Note: the PDK is modified. The flow below ran on ASAP7 with modified .lib files, in which the cells' delays, pin capacitances and power were randomly rescaled. The results are therefore not those of the original ASAP7. The other PDK files (.lef, .gds, wire RC) are unchanged.

$ cat src/rtl/keypad_pkg.sv
// Shared types and sizes for the keypad loader: FSM state encoding, digit widths, key count.
package keypad_pkg;

  localparam int BCD_W      = 4;
  localparam int MAX_DIGITS = 3;
  localparam int NUM_KEYS   = 10;

  typedef enum logic [2:0] {
    IDLE,
    SETUP,
    STROBE,
    HOLD,
    RUN,
    PAUSE
  } state_t;

  // Caller guarantees a single set bit; the OR-reduction keeps the logic flat.
  function automatic logic [BCD_W-1:0] onehot_to_bcd(input logic [NUM_KEYS-1:0] oh);
    logic [BCD_W-1:0] v;
    v = '0;
    for (int i = 0; i < NUM_KEYS; i++) begin
      if (oh[i]) v = v | BCD_W'(i);
    end
    return v;
  endfunction

endpackage

$ cat src/rtl/keypad_loader_if.sv
// Button inputs and timer-facing outputs of the keypad loader, grouped for a single port.
interface keypad_loader_if;
  import keypad_pkg::*;

  logic [NUM_KEYS-1:0] keys;
  logic                start_key;
  logic                stop_key;
  logic                zero;
  logic [BCD_W-1:0]    data;
  logic                loadn;
  logic                clearn;
  logic                enable;
  logic [1:0]          digit_count;
  logic                key_err;

  modport master (
    output keys, start_key, stop_key, zero,
    input  data, loadn, clearn, enable, digit_count, key_err
  );

  modport slave (
    input  keys, start_key, stop_key, zero,
    output data, loadn, clearn, enable, digit_count, key_err
  );

endinterface

$ cat src/rtl/key_debounce.sv
// One button: 2-flop synchronizer, optional KEYPAD_DEBOUNCE_EN filter, rising-edge press pulse.
// Press appears 2 cycles after the raw edge (plus DEBOUNCE_CYCLES when filtering).
module key_debounce #(
  parameter int DEBOUNCE_CYCLES = 4
) (
  input  logic clock,
  input  logic reset,
  input  logic raw,
  output logic press
);

  logic sync1_q, sync1_d;
  logic sync2_q, sync2_d;
  logic level_prev_q, level_prev_d;
  logic level;

  if (DEBOUNCE_CYCLES < 1) begin : g_bad_cycles
    $error("key_debounce: DEBOUNCE_CYCLES must be at least 1");
  end

  always_comb begin
    sync1_d      = raw;
    sync2_d      = sync1_q;
    level_prev_d = level;
  end

  always_ff @(posedge clock or posedge reset) begin
    if (reset) begin
      sync1_q      <= 1'b0;
      sync2_q      <= 1'b0;
      level_prev_q <= 1'b0;
    end else begin
      sync1_q      <= sync1_d;
      sync2_q      <= sync2_d;
      level_prev_q <= level_prev_d;
    end
  end

`ifdef KEYPAD_DEBOUNCE_EN
  localparam int            CW       = $clog2(DEBOUNCE_CYCLES + 1);
  localparam logic [CW-1:0] CNT_FULL = CW'(DEBOUNCE_CYCLES);

  logic          cand_q, cand_d;
  logic          stable_q, stable_d;
  logic [CW-1:0] cnt_q, cnt_d;

  // cnt counts consecutive identical samples, saturating once the level is accepted.
  always_comb begin
    cand_d   = sync2_q;
    cnt_d    = cnt_q;
    stable_d = stable_q;
    if (sync2_q != cand_q) begin
      cnt_d = CW'(1);
    end else if (cnt_q != CNT_FULL) begin
      cnt_d = cnt_q + CW'(1);
    end
    if (cnt_d == CNT_FULL) stable_d = sync2_q;
  end

  always_ff @(posedge clock or posedge reset) begin
    if (reset) begin
      cand_q   <= 1'b0;
      stable_q <= 1'b0;
      cnt_q    <= '0;
    end else begin
      cand_q   <= cand_d;
      stable_q <= stable_d;
      cnt_q    <= cnt_d;
    end
  end

  assign level = stable_q;
`else
  assign level = sync2_q;
`endif

  assign press = level & ~level_prev_q;

endmodule

$ cat src/rtl/keypad_loader.sv
// Keypad front end for a BCD countdown timer: loads up to 3 digits, starts/pauses/clears the timer.
// Debounce filter enabled by KEYPAD_DEBOUNCE_EN; no backpressure, presses outside IDLE/PAUSE are dropped.
module keypad_loader
  import keypad_pkg::*;
#(
  parameter int LOAD_PULSE      = 1,
  parameter int DEBOUNCE_CYCLES = 4
) (
  input  logic            clock,
  input  logic            reset,
  keypad_loader_if.slave  bus
);

  localparam logic [3:0] PULSE_LAST = 4'(LOAD_PULSE - 1);
  localparam logic [1:0] DIGITS_MAX = 2'(MAX_DIGITS);

  if (LOAD_PULSE < 1 || LOAD_PULSE > 15) begin : g_bad_pulse
    $error("keypad_loader: LOAD_PULSE must be in 1..15");
  end

  logic [NUM_KEYS+1:0] raw;
  logic [NUM_KEYS+1:0] press;
  logic [NUM_KEYS-1:0] digit_press;
  logic                start_press;
  logic                stop_press;

  assign raw = {bus.stop_key, bus.start_key, bus.keys};

  for (genvar i = 0; i < NUM_KEYS + 2; i++) begin : g_key
    key_debounce #(
      .DEBOUNCE_CYCLES(DEBOUNCE_CYCLES)
    ) u_key (
      .clock(clock),
      .reset(reset),
      .raw  (raw[i]),
      .press(press[i])
    );
  end

  assign digit_press = press[NUM_KEYS-1:0];
  assign start_press = press[NUM_KEYS];
  assign stop_press  = press[NUM_KEYS+1];

  state_t           state_q, state_d;
  state_t           origin_q, origin_d;
  logic [BCD_W-1:0] data_q, data_d;
  logic [3:0]       pulse_q, pulse_d;
  logic [1:0]       digits_q, digits_d;
  logic             key_err_q, key_err_d;
  logic             clearn_q, clearn_d;

  always_ff @(posedge clock or posedge reset) begin
    if (reset) state_q <= IDLE;
    else       state_q <= state_d;
  end

  always_ff @(posedge clock or posedge reset) begin
    if (reset) begin
      origin_q  <= IDLE;
      data_q    <= '0;
      pulse_q   <= '0;
      digits_q  <= '0;
      key_err_q <= 1'b0;
      clearn_q  <= 1'b0;
    end else begin
      origin_q  <= origin_d;
      data_q    <= data_d;
      pulse_q   <= pulse_d;
      digits_q  <= digits_d;
      key_err_q <= key_err_d;
      clearn_q  <= clearn_d;
    end
  end

  // Event priority inside each state: stop, then zero, then start, then digits.
  always_comb begin
    state_d   = state_q;
    origin_d  = origin_q;
    data_d    = data_q;
    pulse_d   = pulse_q;
    digits_d  = digits_q;
    key_err_d = 1'b0;
    clearn_d  = 1'b1;
    unique case (state_q)
      IDLE, PAUSE: begin
        if (stop_press) begin
          clearn_d = 1'b0;
          digits_d = '0;
          state_d  = IDLE;
        end else if (start_press) begin
          if (digits_q == '0)  key_err_d = 1'b1;
          else if (!bus.zero)  state_d   = RUN;
        end else if (|digit_press) begin
          if ($countones(digit_press) > 1 || digits_q == DIGITS_MAX) begin
            key_err_d = 1'b1;
          end else begin
            origin_d = state_q;
            data_d   = onehot_to_bcd(digit_press);
            state_d  = SETUP;
          end
        end
      end
      SETUP: begin
        pulse_d = PULSE_LAST;
        state_d = STROBE;
      end
      STROBE: begin
        if (pulse_q == '0) state_d = HOLD;
        else               pulse_d = pulse_q - 4'd1;
      end
      HOLD: begin
        digits_d = digits_q + 2'd1;
        state_d  = origin_q;
      end
      RUN: begin
        if (stop_press) begin
          state_d = PAUSE;
        end else if (bus.zero) begin
          digits_d = '0;
          state_d  = IDLE;
        end
      end
      default: state_d = IDLE;
    endcase
  end

  // loadn and enable decode straight from state so reset releases them asynchronously.
  always_comb begin
    bus.loadn       = (state_q != STROBE);
    bus.enable      = (state_q == RUN);
    bus.data        = data_q;
    bus.digit_count = digits_q;
    bus.key_err     = key_err_q;
    bus.clearn      = clearn_q;
  end

endmodule

$ cat src/flat_wrapper.sv
// flat-port wrapper written by rule: the top's interface ports become plain ports
module keypad_loader_flat import keypad_pkg::*;
#(
  parameter int LOAD_PULSE      = 1,
  parameter int DEBOUNCE_CYCLES = 4
)
  (clock, reset, bus_keys, bus_start_key, bus_stop_key, bus_zero, bus_data, bus_loadn, bus_clearn, bus_enable, bus_digit_count, bus_key_err);
  keypad_loader_if bus_i ();
  input  logic clock;
  input  logic reset;
  input wire logic [$bits(bus_i.keys)-1:0] bus_keys;
  input wire logic [$bits(bus_i.start_key)-1:0] bus_start_key;
  input wire logic [$bits(bus_i.stop_key)-1:0] bus_stop_key;
  input wire logic [$bits(bus_i.zero)-1:0] bus_zero;
  output wire logic [$bits(bus_i.data)-1:0] bus_data;
  output wire logic [$bits(bus_i.loadn)-1:0] bus_loadn;
  output wire logic [$bits(bus_i.clearn)-1:0] bus_clearn;
  output wire logic [$bits(bus_i.enable)-1:0] bus_enable;
  output wire logic [$bits(bus_i.digit_count)-1:0] bus_digit_count;
  output wire logic [$bits(bus_i.key_err)-1:0] bus_key_err;
  assign bus_i.keys = bus_keys;
  assign bus_i.start_key = bus_start_key;
  assign bus_i.stop_key = bus_stop_key;
  assign bus_i.zero = bus_zero;
  assign bus_data = bus_i.data;
  assign bus_loadn = bus_i.loadn;
  assign bus_clearn = bus_i.clearn;
  assign bus_enable = bus_i.enable;
  assign bus_digit_count = bus_i.digit_count;
  assign bus_key_err = bus_i.key_err;
  keypad_loader #(.LOAD_PULSE(LOAD_PULSE), .DEBOUNCE_CYCLES(DEBOUNCE_CYCLES)) u_core (.clock(clock), .reset(reset), .bus(bus_i));
endmodule
$ cat config.mk
export PLATFORM = asap7
export DESIGN_NAME = keypad_loader_flat
export DESIGN_NICKNAME = d
export VERILOG_FILES = /design/src/rtl/keypad_pkg.sv /design/src/rtl/keypad_loader_if.sv /design/src/rtl/key_debounce.sv /design/src/rtl/keypad_loader.sv /design/src/flat_wrapper.sv
export SDC_FILE = /design/constraint.sdc
export NUM_CORES = 1
export LEC_CHECK = 0
export BUFFER_PORTS_ARGS = -buffer_cell BUFx2_ASAP7_75t_R
export CAP_MARGIN = 25
export CORE_MARGIN = 1
export CORE_UTILIZATION = 43
export CORNER = TC
export DETAILED_ROUTE_END_ITERATION = 10
export GPL_TIMING_DRIVEN = 0
export RECOVER_POWER = 100
export SETUP_SLACK_MARGIN = 2.0
export SYNTH_ARGS = -nofsm -noshare
export SYNTH_HDL_FRONTEND = slang
export SYNTH_SLANG_ARGS = --single-unit
export TC_NLDM_LIB_FILES = /design/modified/asap7sc7p5t_AO_RVT_TT_nldm_211120.lib /design/modified/asap7sc7p5t_INVBUF_RVT_TT_nldm_220122.lib /design/modified/asap7sc7p5t_OA_RVT_TT_nldm_211120.lib /design/modified/asap7sc7p5t_SIMPLE_RVT_TT_nldm_211120.lib /design/modified/asap7sc7p5t_SEQ_RVT_TT_nldm_220123.lib
export TNS_END_PERCENT = 20
$ cat constraint.sdc
# times in ps, capacitances in fF
create_clock -name clock -period 730 [get_ports clock]
set_input_delay 146 -clock clock [delete_from_list [all_inputs] [get_ports clock]]
set_output_delay 146 -clock clock [all_outputs]
set_load 2 [all_outputs]
$ cat asap7_excerpts/config.mk
# Excerpt of asap7/config.mk
# The design's config.mk overrides what is set with ?=.
export DONT_USE_CELLS          = *x1p*_ASAP7* *xp*_ASAP7*
export DONT_USE_CELLS          += SDF* ICG*
export MIN_ROUTING_LAYER       ?= M2
export MIN_CLK_ROUTING_LAYER   ?= M4
export MAX_ROUTING_LAYER       ?= M7
$ cat asap7_excerpts/tech.lef
# Excerpt of asap7/lef/asap7_tech_1x_201209.lef
LAYER M1
  TYPE ROUTING ;
  DIRECTION VERTICAL ;
  PITCH 0.036 ;
  WIDTH 0.018 ;
END M1
LAYER M2
  TYPE ROUTING ;
  DIRECTION HORIZONTAL ;
  WIDTH 0.018 ;
  PITCH 0.045 0.036 ;
END M2
LAYER M3
  TYPE ROUTING ;
  DIRECTION VERTICAL ;
  PITCH 0.036 ;
  WIDTH 0.018 ;
END M3
LAYER M4
  TYPE ROUTING ;
  DIRECTION HORIZONTAL ;
  PITCH 0.048 ;
  WIDTH 0.024 ;
END M4
LAYER M5
  TYPE ROUTING ;
  DIRECTION VERTICAL ;
  PITCH 0.048 ;
  WIDTH 0.024 ;
END M5
LAYER M6
  TYPE ROUTING ;
  DIRECTION HORIZONTAL ;
  PITCH 0.064 ;
  WIDTH 0.032 ;
END M6
LAYER M7
  TYPE ROUTING ;
  DIRECTION VERTICAL ;
  PITCH 0.064 ;
  WIDTH 0.032 ;
  TYPE ROUTING ;
  DIRECTION VERTICAL ;
END M7
# Excerpt of asap7/lef/asap7sc7p5t_28_R_1x_220121a.lef
SITE asap7sc7p5t
  CLASS CORE ;
  SIZE 0.054 BY 0.270 ;
END asap7sc7p5t
$ cat asap7_excerpts/setRC.tcl
# Excerpt of asap7/setRC.tcl
# kohm/um and fF/um, for estimates until the routed wires are extracted.
set_layer_rc -layer M2 -resistance 4.62311E-02 -capacitance 1.84542E-01
set_layer_rc -layer M3 -resistance 3.63251E-02 -capacitance 1.53955E-01
set_layer_rc -layer M4 -resistance 2.03083E-02 -capacitance 1.89434E-01
set_layer_rc -layer M5 -resistance 1.93005E-02 -capacitance 1.71593E-01
set_layer_rc -layer M6 -resistance 1.18619E-02 -capacitance 1.76146E-01
set_layer_rc -layer M7 -resistance 1.25311E-02 -capacitance 1.47030E-01
set_wire_rc -signal -resistance 3.23151E-02 -capacitance 1.73323E-01
set_wire_rc -clock -resistance 5.13971E-02 -capacitance 1.44549E-01
$ cat asap7_excerpts/modified/cells.lib
/* Modified .lib (not the original ASAP7 values) */
/* Excerpt of the modified library that the flow read. Cells: for some kinds of gate, the type with
   the most total area after synthesis. Some cells of the worst setup path after synthesis are
   included. Delay tables are given for some arcs of that path, cut to the rows and columns near its
   slews and loads. Where several tables fit an arc's edges, the slowest sets its delay; tables that
   set no delay on this path are left out. The other tables are samples, cut to their first index
   points. All files have the units and conditions of the first. Other cells, attributes and tables
   are omitted. */
/* /design/modified/asap7sc7p5t_AO_RVT_TT_nldm_211120.lib (modified) */
library (asap7sc7p5t_AO_RVT_TT_nldm_211120) {
  delay_model : table_lookup;
  capacitive_load_unit (1,ff);
  leakage_power_unit : "1pW";
  time_unit : "1ps";
  voltage_unit : "1V";
  nom_voltage : 0.7;
  lu_table_template (delay_template_7x7_x1) {
    variable_1 : input_net_transition;
    variable_2 : total_output_net_capacitance;
  }
  cell (AO21x1_ASAP7_75t_R) {
    area : 0.08748;
    leakage_power () {
      value : 109.2;
    }
    pin (Y) {
      direction : output;
      function : "(A1 * A2) + (B)";
      max_capacitance : 46.08;
      timing () {
        related_pin : "A1";
        timing_sense : positive_unate;
        timing_type : combinational;
        cell_rise (delay_template_7x7_x1) {
          index_1 ("5, 10, 20");
          index_2 ("0.72, 1.44");
          values ( \
            "12.7897, 15.2999", \
            "13.6395, 16.1486", \
            "15.2005, 17.7123" \
          );
        }
      }
    }
    pin (A1) {
      direction : input;
      capacitance : 0.67279;
    }
    pin (A2) {
      direction : input;
      capacitance : 0.689724;
    }
    pin (B) {
      direction : input;
      capacitance : 0.690592;
    }
  }
}
/* /design/modified/asap7sc7p5t_INVBUF_RVT_TT_nldm_220122.lib (modified) */
library (asap7sc7p5t_INVBUF_RVT_TT_nldm_211120) {
  lu_table_template (delay_template_7x7_x1) {
    variable_1 : input_net_transition;
    variable_2 : total_output_net_capacitance;
  }
  power_lut_template (power_template_7x7_x1) {
    variable_1 : input_transition_time;
    variable_2 : total_output_net_capacitance;
  }
  cell (BUFx12f_ASAP7_75t_R) {
    area : 0.26244;
    leakage_power () {
      value : 1219.63;
    }
    pin (Y) {
      direction : output;
      function : "A";
      max_capacitance : 368.64;
      timing () {
        related_pin : "A";
        timing_sense : positive_unate;
        timing_type : combinational;
        cell_fall (delay_template_7x7_x1) {
          index_1 ("20, 40, 80");
          index_2 ("5.76, 11.52");
          values ( \
            "24.8659, 27.5778", \
            "31.7271, 34.5286", \
            "41.1218, 44.1521" \
          );
        }
      }
    }
    pin (A) {
      direction : input;
      capacitance : 2.13202;
    }
  }
  cell (INVx1_ASAP7_75t_R) {
    area : 0.04374;
    leakage_power () {
      value : 86.97;
    }
    pin (Y) {
      direction : output;
      function : "!A";
      max_capacitance : 46.08;
      timing () {
        related_pin : "A";
        timing_sense : negative_unate;
        timing_type : combinational;
        cell_rise (delay_template_7x7_x1) {
          index_1 ("5, 10");
          index_2 ("0.72, 1.44");
          values ( \
            "7.18344, 10.2349", \
            "9.04733, 12.0805" \
          );
        }
      }
      internal_power () {
        related_pin : "A";
        rise_power (power_template_7x7_x1) {
          index_1 ("5, 10");
          index_2 ("0.72, 1.44");
          values ( \
            "0.0887505, 0.0910726", \
            "0.084853, 0.0870437" \
          );
        }
      }
    }
    pin (A) {
      direction : input;
      capacitance : 0.551736;
    }
  }
}
/* /design/modified/asap7sc7p5t_OA_RVT_TT_nldm_211120.lib (modified) */
library (asap7sc7p5t_OA_RVT_TT_nldm_211120) {
  lu_table_template (delay_template_7x7_x1) {
    variable_1 : input_net_transition;
    variable_2 : total_output_net_capacitance;
  }
  cell (OA211x2_ASAP7_75t_R) {
    area : 0.11664;
    leakage_power () {
      value : 183.797;
    }
    pin (Y) {
      direction : output;
      function : "(A1 * B * C) + (A2 * B * C)";
      max_capacitance : 92.16;
      timing () {
        related_pin : "C";
        timing_sense : positive_unate;
        timing_type : combinational;
        when : "(A1 * A2 * B)";
        cell_fall (delay_template_7x7_x1) {
          index_1 ("40, 80");
          index_2 ("1.44, 2.88");
          values ( \
            "58.2356, 62.9953", \
            "74.9868, 79.824" \
          );
        }
      }
    }
    pin (A1) {
      direction : input;
      capacitance : 0.429521;
    }
    pin (A2) {
      direction : input;
      capacitance : 0.454879;
    }
    pin (B) {
      direction : input;
      capacitance : 0.346555;
    }
    pin (C) {
      direction : input;
      capacitance : 0.35592;
    }
  }
}
/* /design/modified/asap7sc7p5t_SIMPLE_RVT_TT_nldm_211120.lib (modified) */
library (asap7sc7p5t_SIMPLE_RVT_TT_nldm_211120) {
  lu_table_template (delay_template_7x7_x1) {
    variable_1 : input_net_transition;
    variable_2 : total_output_net_capacitance;
  }
  power_lut_template (power_template_7x7_x1) {
    variable_1 : input_transition_time;
    variable_2 : total_output_net_capacitance;
  }
  cell (AND2x2_ASAP7_75t_R) {
    area : 0.08748;
    leakage_power () {
      value : 163.267;
    }
    pin (Y) {
      direction : output;
      function : "(A * B)";
      max_capacitance : 92.16;
      timing () {
        related_pin : "A";
        timing_sense : positive_unate;
        timing_type : combinational;
        cell_rise (delay_template_7x7_x1) {
          index_1 ("5, 10");
          index_2 ("1.44, 2.88, 5.76");
          values ( \
            "27.8627, 33.0005, 41.9271", \
            "29.5995, 34.7218, 43.6827" \
          );
        }
      }
      internal_power () {
        related_pin : "B";
        rise_power (power_template_7x7_x1) {
          index_1 ("5, 10, 20");
          index_2 ("1.44, 2.88");
          values ( \
            "0.211867, 0.221459", \
            "0.207775, 0.217262", \
            "0.200404, 0.205909" \
          );
        }
      }
    }
    pin (A) {
      direction : input;
      capacitance : 0.541325;
    }
    pin (B) {
      direction : input;
      capacitance : 0.589481;
    }
  }
  cell (NAND2x1_ASAP7_75t_R) {
    area : 0.08748;
    leakage_power () {
      value : 162.399;
    }
    pin (Y) {
      direction : output;
      function : "(!A) + (!B)";
      max_capacitance : 46.08;
      timing () {
        related_pin : "B";
        timing_sense : negative_unate;
        timing_type : combinational;
        cell_rise (delay_template_7x7_x1) {
          index_1 ("5, 10, 20");
          index_2 ("0.72, 1.44, 2.88");
          values ( \
            "6.65101, 9.07125, 13.7018", \
            "8.02798, 10.4032, 15.0434", \
            "10.5136, 13.2561, 17.8947" \
          );
        }
      }
    }
    pin (A) {
      direction : input;
      capacitance : 1.20802;
    }
    pin (B) {
      direction : input;
      capacitance : 1.2082;
    }
  }
  cell (NOR2x1_ASAP7_75t_R) {
    area : 0.08748;
    leakage_power () {
      value : 121.453;
    }
    pin (Y) {
      direction : output;
      function : "(!A * !B)";
      max_capacitance : 46.08;
      timing () {
        related_pin : "A";
        timing_sense : negative_unate;
        timing_type : combinational;
        cell_rise (delay_template_7x7_x1) {
          index_1 ("5, 10, 20");
          index_2 ("0.72, 1.44");
          values ( \
            "12.3449, 16.0767", \
            "14.3448, 18.1061", \
            "17.5202, 21.7056" \
          );
        }
      }
    }
    pin (A) {
      direction : input;
      capacitance : 1.35184;
    }
    pin (B) {
      direction : input;
      capacitance : 1.37319;
    }
  }
  cell (OR3x1_ASAP7_75t_R) {
    area : 0.08748;
    leakage_power () {
      value : 97.7986;
    }
    pin (Y) {
      direction : output;
      function : "(A) + (B) + (C)";
      max_capacitance : 46.08;
    }
    pin (A) {
      direction : input;
      capacitance : 0.697981;
    }
    pin (B) {
      direction : input;
      capacitance : 0.652613;
    }
    pin (C) {
      direction : input;
      capacitance : 0.652951;
    }
  }
  cell (OR5x1_ASAP7_75t_R) {
    area : 0.11664;
    pin (Y) {
      direction : output;
      function : "(A) + (B) + (C) + (D) + (E)";
      max_capacitance : 46.08;
      timing () {
        related_pin : "C";
        timing_sense : positive_unate;
        timing_type : combinational;
        cell_fall (delay_template_7x7_x1) {
          index_1 ("10, 20, 40");
          index_2 ("1.44, 2.88");
          values ( \
            "37.4639, 43.0619", \
            "39.0381, 44.6421", \
            "42.0293, 47.6157" \
          );
        }
      }
    }
    pin (A) {
      direction : input;
      capacitance : 0.60966;
    }
    pin (B) {
      direction : input;
      capacitance : 0.554207;
    }
    pin (C) {
      direction : input;
      capacitance : 0.552247;
    }
    pin (D) {
      direction : input;
      capacitance : 0.55299;
    }
    pin (E) {
      direction : input;
      capacitance : 0.597014;
    }
  }
  cell (TIEHIx1_ASAP7_75t_R) {
    area : 0.04374;
    leakage_power () {
      value : 0.859296;
    }
    pin (H) {
      direction : output;
      function : "1";
    }
  }
  cell (XNOR2x2_ASAP7_75t_R) {
    area : 0.16038;
    leakage_power () {
      value : 326.421;
    }
    pin (Y) {
      direction : output;
      function : "(A * B) + (!A * !B)";
      max_capacitance : 92.16;
      timing () {
        related_pin : "A";
        timing_sense : positive_unate;
        timing_type : combinational;
        when : "B";
        cell_rise (delay_template_7x7_x1) {
          index_1 ("5, 10, 20");
          index_2 ("1.44, 2.88");
          values ( \
            "20.78, 24.287", \
            "21.8756, 25.3821", \
            "24.009, 27.5038" \
          );
        }
      }
    }
    pin (A) {
      direction : input;
      capacitance : 1.27418;
    }
    pin (B) {
      direction : input;
      capacitance : 1.23186;
    }
  }
}
/* /design/modified/asap7sc7p5t_SEQ_RVT_TT_nldm_220123.lib (modified) */
library (asap7sc7p5t_SEQ_RVT_TT_nldm_220123) {
  lu_table_template (delay_template_7x7) {
    variable_1 : input_net_transition;
    variable_2 : total_output_net_capacitance;
  }
  power_lut_template (passive_power_template_7x1) {
    variable_1 : input_transition_time;
  }
  cell (DFFASRHQNx1_ASAP7_75t_R) {
    area : 0.37908;
    leakage_power () {
      value : 383.778;
    }
    pin (QN) {
      direction : output;
      function : "IQN";
      max_capacitance : 46.08;
      timing () {
        related_pin : "CLK";
        timing_sense : non_unate;
        timing_type : rising_edge;
        cell_fall (delay_template_7x7) {
          index_1 ("5, 10");
          index_2 ("0.72, 1.44, 2.88, 5.76");
          values ( \
            "71.6733, 79.6422, 92.0861, 110.484", \
            "74.0181, 82.0053, 94.4552, 112.853" \
          );
        }
      }
    }
    pin (CLK) {
      direction : input;
      capacitance : 0.476786;
      internal_power () {
        when : "(!D * !RESETN * !SETN * !QN)";
        rise_power (passive_power_template_7x1) {
          index_1 ("5, 10, 20");
          values ( \
            "0.250993, 0.248262, 0.243674" \
          );
        }
      }
    }
    pin (D) {
      direction : input;
      capacitance : 0.578529;
    }
    pin (RESETN) {
      direction : input;
      capacitance : 0.761984;
    }
    pin (SETN) {
      direction : input;
      capacitance : 1.11183;
    }
    ff (IQN,IQNN) {
      clear : "!SETN";
      clocked_on : "CLK";
      next_state : "!D";
      preset : "!RESETN";
    }
  }
}
(results with the modified .lib)
-- Use of the excerpt's cells after synthesis
- cells by type (library cell ; count ; area of all instances (µm²)):
    DFFASRHQNx1 ; 54 ; 20.470
    INVx1 ; 45 ; 1.968
    AND2x2 ; 11 ; 0.962
    OA211x2 ; 8 ; 0.933
    AO21x1 ; 10 ; 0.875
    NAND2x1 ; 9 ; 0.787
    OR3x1 ; 6 ; 0.525
    NOR2x1 ; 4 ; 0.350
    BUFx12f ; 1 ; 0.262
    XNOR2x2 ; 1 ; 0.160
    OR5x1 ; 1 ; 0.117
    TIEHIx1 ; 1 ; 0.044
    other types (22) ; 59 ; 6.561
    total ; 210 ; 34.015

-- Cell delays on the worst setup path before layout
Ideal clock, no wire load.
- path type: register to register
- launch clock arrival: 0.0 ps
- arcs (library cell ; arc ; transitions ; input transition (ps) ; load (fF) ; arc delay (ps)):
    DFFASRHQNx1 ; CLK->QN ; rise->fall ; 0.0 ; 2.59 ; 87.2
    OA211x2 ; C->Y ; fall->fall ; 49.4 ; 1.21 ; 61.4
    OR5x1 ; C->Y ; fall->fall ; 17.7 ; 1.49 ; 38.9
    OA211x2 ; A2->Y ; fall->fall ; 16.9 ; 1.95 ; 42.5
    OR4x2 ; C->Y ; fall->fall ; 20.3 ; 4.01 ; 42.7
    BUFx12f ; A->Y ; fall->fall ; 20.4 ; 11.33 ; 27.6
    NAND2x1 ; B->Y ; fall->rise ; 14.1 ; 0.50 ; 8.3
    OA21x2 ; B->Y ; rise->rise ; 15.5 ; 0.58 ; 25.7
- arrival time: 334.3 ps
- data required time: 703.6 ps
- path slack: 369.2 ps

(results with the modified .lib)
==> metrics.md <==
| Metric | Value |
|---|---|
| First-pass GRT wire length | 779 um |
| Fmax achieved | 2062 MHz |
| Worst EP arrival | 339 ps |
| Area of the mapped netlist | 34.02 sq um |
| Worst stage delay on the critical path | 89 ps |
| Design area | 40.85 sq um |
| Post-CTS Setup Inserts | 0 |
| Post-route ant nets | 0 |
| DRC | 0 |
| Max rail drop VDD | 1.217 mV |
| Final TNS setup | 0 ps |
| Starting Density | 44.45% |
| Grt ovf | 0 |
| Period minus WS final | 485.0 ps |
| Commonest cells post-synth | 54 x DFFASRHQNx1, 45 x INVx1, 11 x AND2x2, 10 x AND3x1, 10 x AO21x1 |
| Final period util | 66.44% |
| Final Skew | 7.982 ps |
| CTS root buf | BUFx2 |
| Area delta synth->final | 20.10% |
| Die height | 10.89 um |
| Nets | 310 |
| Share of the yosys chip area belonging to registers | 60.18% |
| Top Ports | 25 |
| Hold Violations, Final | 0 |
| Total CTS buffers | 5 |
| Hold WC Path Type | reg2reg |
| Placement row count | 32 |
| Most frequent cell after synthesis | DFFASRHQNx1 |
| Worst Setup SP | u_core.state_q[1] |
| Clock slew at reported path FFs | 60 ps |
| Hold Crit Start | u_core.g_key[0].u_key.sync1_q |
| Buf+Inv Stages, Crit Path | 4 |
| Leading area contributor after synthesis | DFFASRHQNx1 |
| Largest net degree at the start of global routing | 29 |
| Via count | 1999 |
| # hold bufs at CTS | 0 |
| Primary FF master, synth | DFFASRHQNx1 |
| First-pass detailed-route iteration total | 3 |
| DR vias/cell | 5.553 |
| Final estimated routing congestion in global placement | 0.5569 |
| Synth Instances | 210 |
| Lkg Pwr | 0.03042 uW |
| Ys async rst share | 100.0% |
| Critical path, cell by cell | BUFx2 > INVx1 > AND3x1 > INVx1 > BUFx2 |
| Final cell count without fillers | 360 |
| Share of cells above drive strength 1 | 25.34% |
| Post-CTS Resized | 0 |
| Wire per inst | 1.267 um |
| Placed insts | 352 |
| Status | finished, final reports clean |
| #FFs+latches synth | 54 |
| Critical Path Source Type | flip-flop |
| Worst-Margin Slew | 230.4 ps |
| Cell area after placement | 40.28 sq um |
| GRT Total Usage | 5.006% |
| Dpl hpwl | 355.5 um |
| Clock Latency Late Sink | 70 ps |
| Worst setup EP type | primary output |
| CTS tree | built |
| Clk buf depth | 2 |
| Die width | 10.89 um |
| Syn Area/Cell | 0.1620 sq um |
| Setup Viol. Count Final | 0 |
| Top cell family by delay on the critical path | buffers and inverters |
| Antenna Cells | 0 |
| Power density over the cells | 5383 nW/um^2 |
| Die area | 118.7 sq um |
| Maxcap violations | 0 |
| Vias in the first global route | 1807 |
| Relative slew slack | 28.00% |
| Clk sinks | 54 |
| Drt total wl | 456 um |
| Tot Pwr | 219.9 uW |
| Critical Path Fanout Max | 8 |
| Slowest-stage cell, CP | DFFASRHQNx1 |
| H-tree depth reported by CTS | 2 |
| Core area | 76.52 sq um |
| Slew Viols, Final | 0 |
| DRT iter0 DRCs | 85 |
| Worst r2r src | u_core.g_key[5].u_key.level_prev_q |
| CP required | 584 ps |
| RSZ-0062 raised after global routing | false |
| Distinct cell type count after synthesis | 34 |
| Largest cells by area after synthesis | DFFASRHQNx1 60%, INVx1 5.8%, AND2x2 2.8% |
| Post-synth top area share | 60.18% |
| Ys Warns | 1 |
| Setup CP Type | reg2out |
| # port buffers | 24 |
==> kinds of logic after synthesis <==
| family | Yosys count | share of synthesized area, % |
|---|---|---|
| and+or+nand+nor | 53 | 14.83 |
| other | 1 | 0.1286 |
| buffers and inverters | 56 | 8.744 |
| xor gates and xnor gates | 2 | 0.9430 |
| AOI/OAI and AO/OA | 44 | 15.17 |
| DFF | 54 | 60.18 |
==> cell type report <==
class / instances / area, sq um
Fill cell: 429 / 35.66
Sequential cell: 54 / 20.47
Buffer: 6 / 0.4520
Multi-Input combinational cell: 99 / 10.47
Tap cell: 64 / 1.866
Tie cell: 54 / 2.362
Clock inverter: 3 / 0.7436
Timing Repair Buffer: 25 / 1.823
Inverter: 50 / 2.304
Clock buffer: 5 / 0.3645
==> per-stage QoR <==
step / worst slack (ps) / utilization (%) / hold slack [ps]
floorplan: 369.2 / - / 62.11
global placement: 333.8 / 52.21 / 62.18
detailed placement: 336.6 / 52.65 / 62.49
CTS: 241.6 / 54.10 / 54.88
global route: 222.8 / 53.39 / 48.99
finish: 245.0 / 53.39 / 56.66
==> placed cells by master (no fill, tap or decap), types with 6 or more instances in the layout <==
cell	count
OA21x2	6
INVx1	46
DFFASRHQNx1	54
AND3x1	10
AO21x1	10
AND2x2	11
OA211x2	8
TIEHIx1	54
OR3x1	6
NAND2x1	9
BUFx2	35
==> worst register-to-register path: cells and delay by family (launching register included) <==
kind                   cells  stage delay, ps
AO/OA/AOI/OAI              3             135
buffers and inverters      1              46
flip-flops                 1             109
AND/OR/NAND/NOR            3             100
==> state kept, by name (all words and copies together) (netlist names), 2 cells and up <==
signal,count
u_core.g_key.u_key.level,12
u_core.g_key.u_key.level_prev_q,12
u_core.g_key.u_key.sync1_q,12
u_core.bus.data,4
u_core.pulse_q,4
u_core.origin_q,3
u_core.state_q,3
u_core.bus.digit_count,2
==> report_power, final <==
part           leakage (uW)  switching [uW]  internal (uW)
clock network       0.00118            29.9           9.44
registers            0.0126            7.56           82.6
logic                0.0166            49.5           41.0
==> worst paths after layout <==
| path | to | slack (ps) | depth (start not counted) |
|---|---|---|---|
| setup / recovery | bus_loadn | 245 | 5 |
| max in group asynchronous | u_core.state_q[0] | 459 | 3 |
| hold / removal | u_core.g_key[0].u_key.level | 57 | 1 |
| setup reg to reg | u_core.bus.data[1] | 321 | 7 |
| hold reg to reg | u_core.g_key[0].u_key.level | 57 | 1 |
| min in group asynchronous | u_core.g_key[10].u_key.sync1_q | 106 | 2 |
==> metal layers <==
layer	share of wire [%]	vias up	wire length (um)	GRT usage, %
M1	-	794	-	-
M2	41	1106	186	11.29
M3	48	86	221	9.575
M4	8.1	13	37	2.106
M5	2.4	0	11	1.667
M6	0	0	0	0
M7	0	-	0	0
No activity file was read; power rests on OpenSTA's default activity.
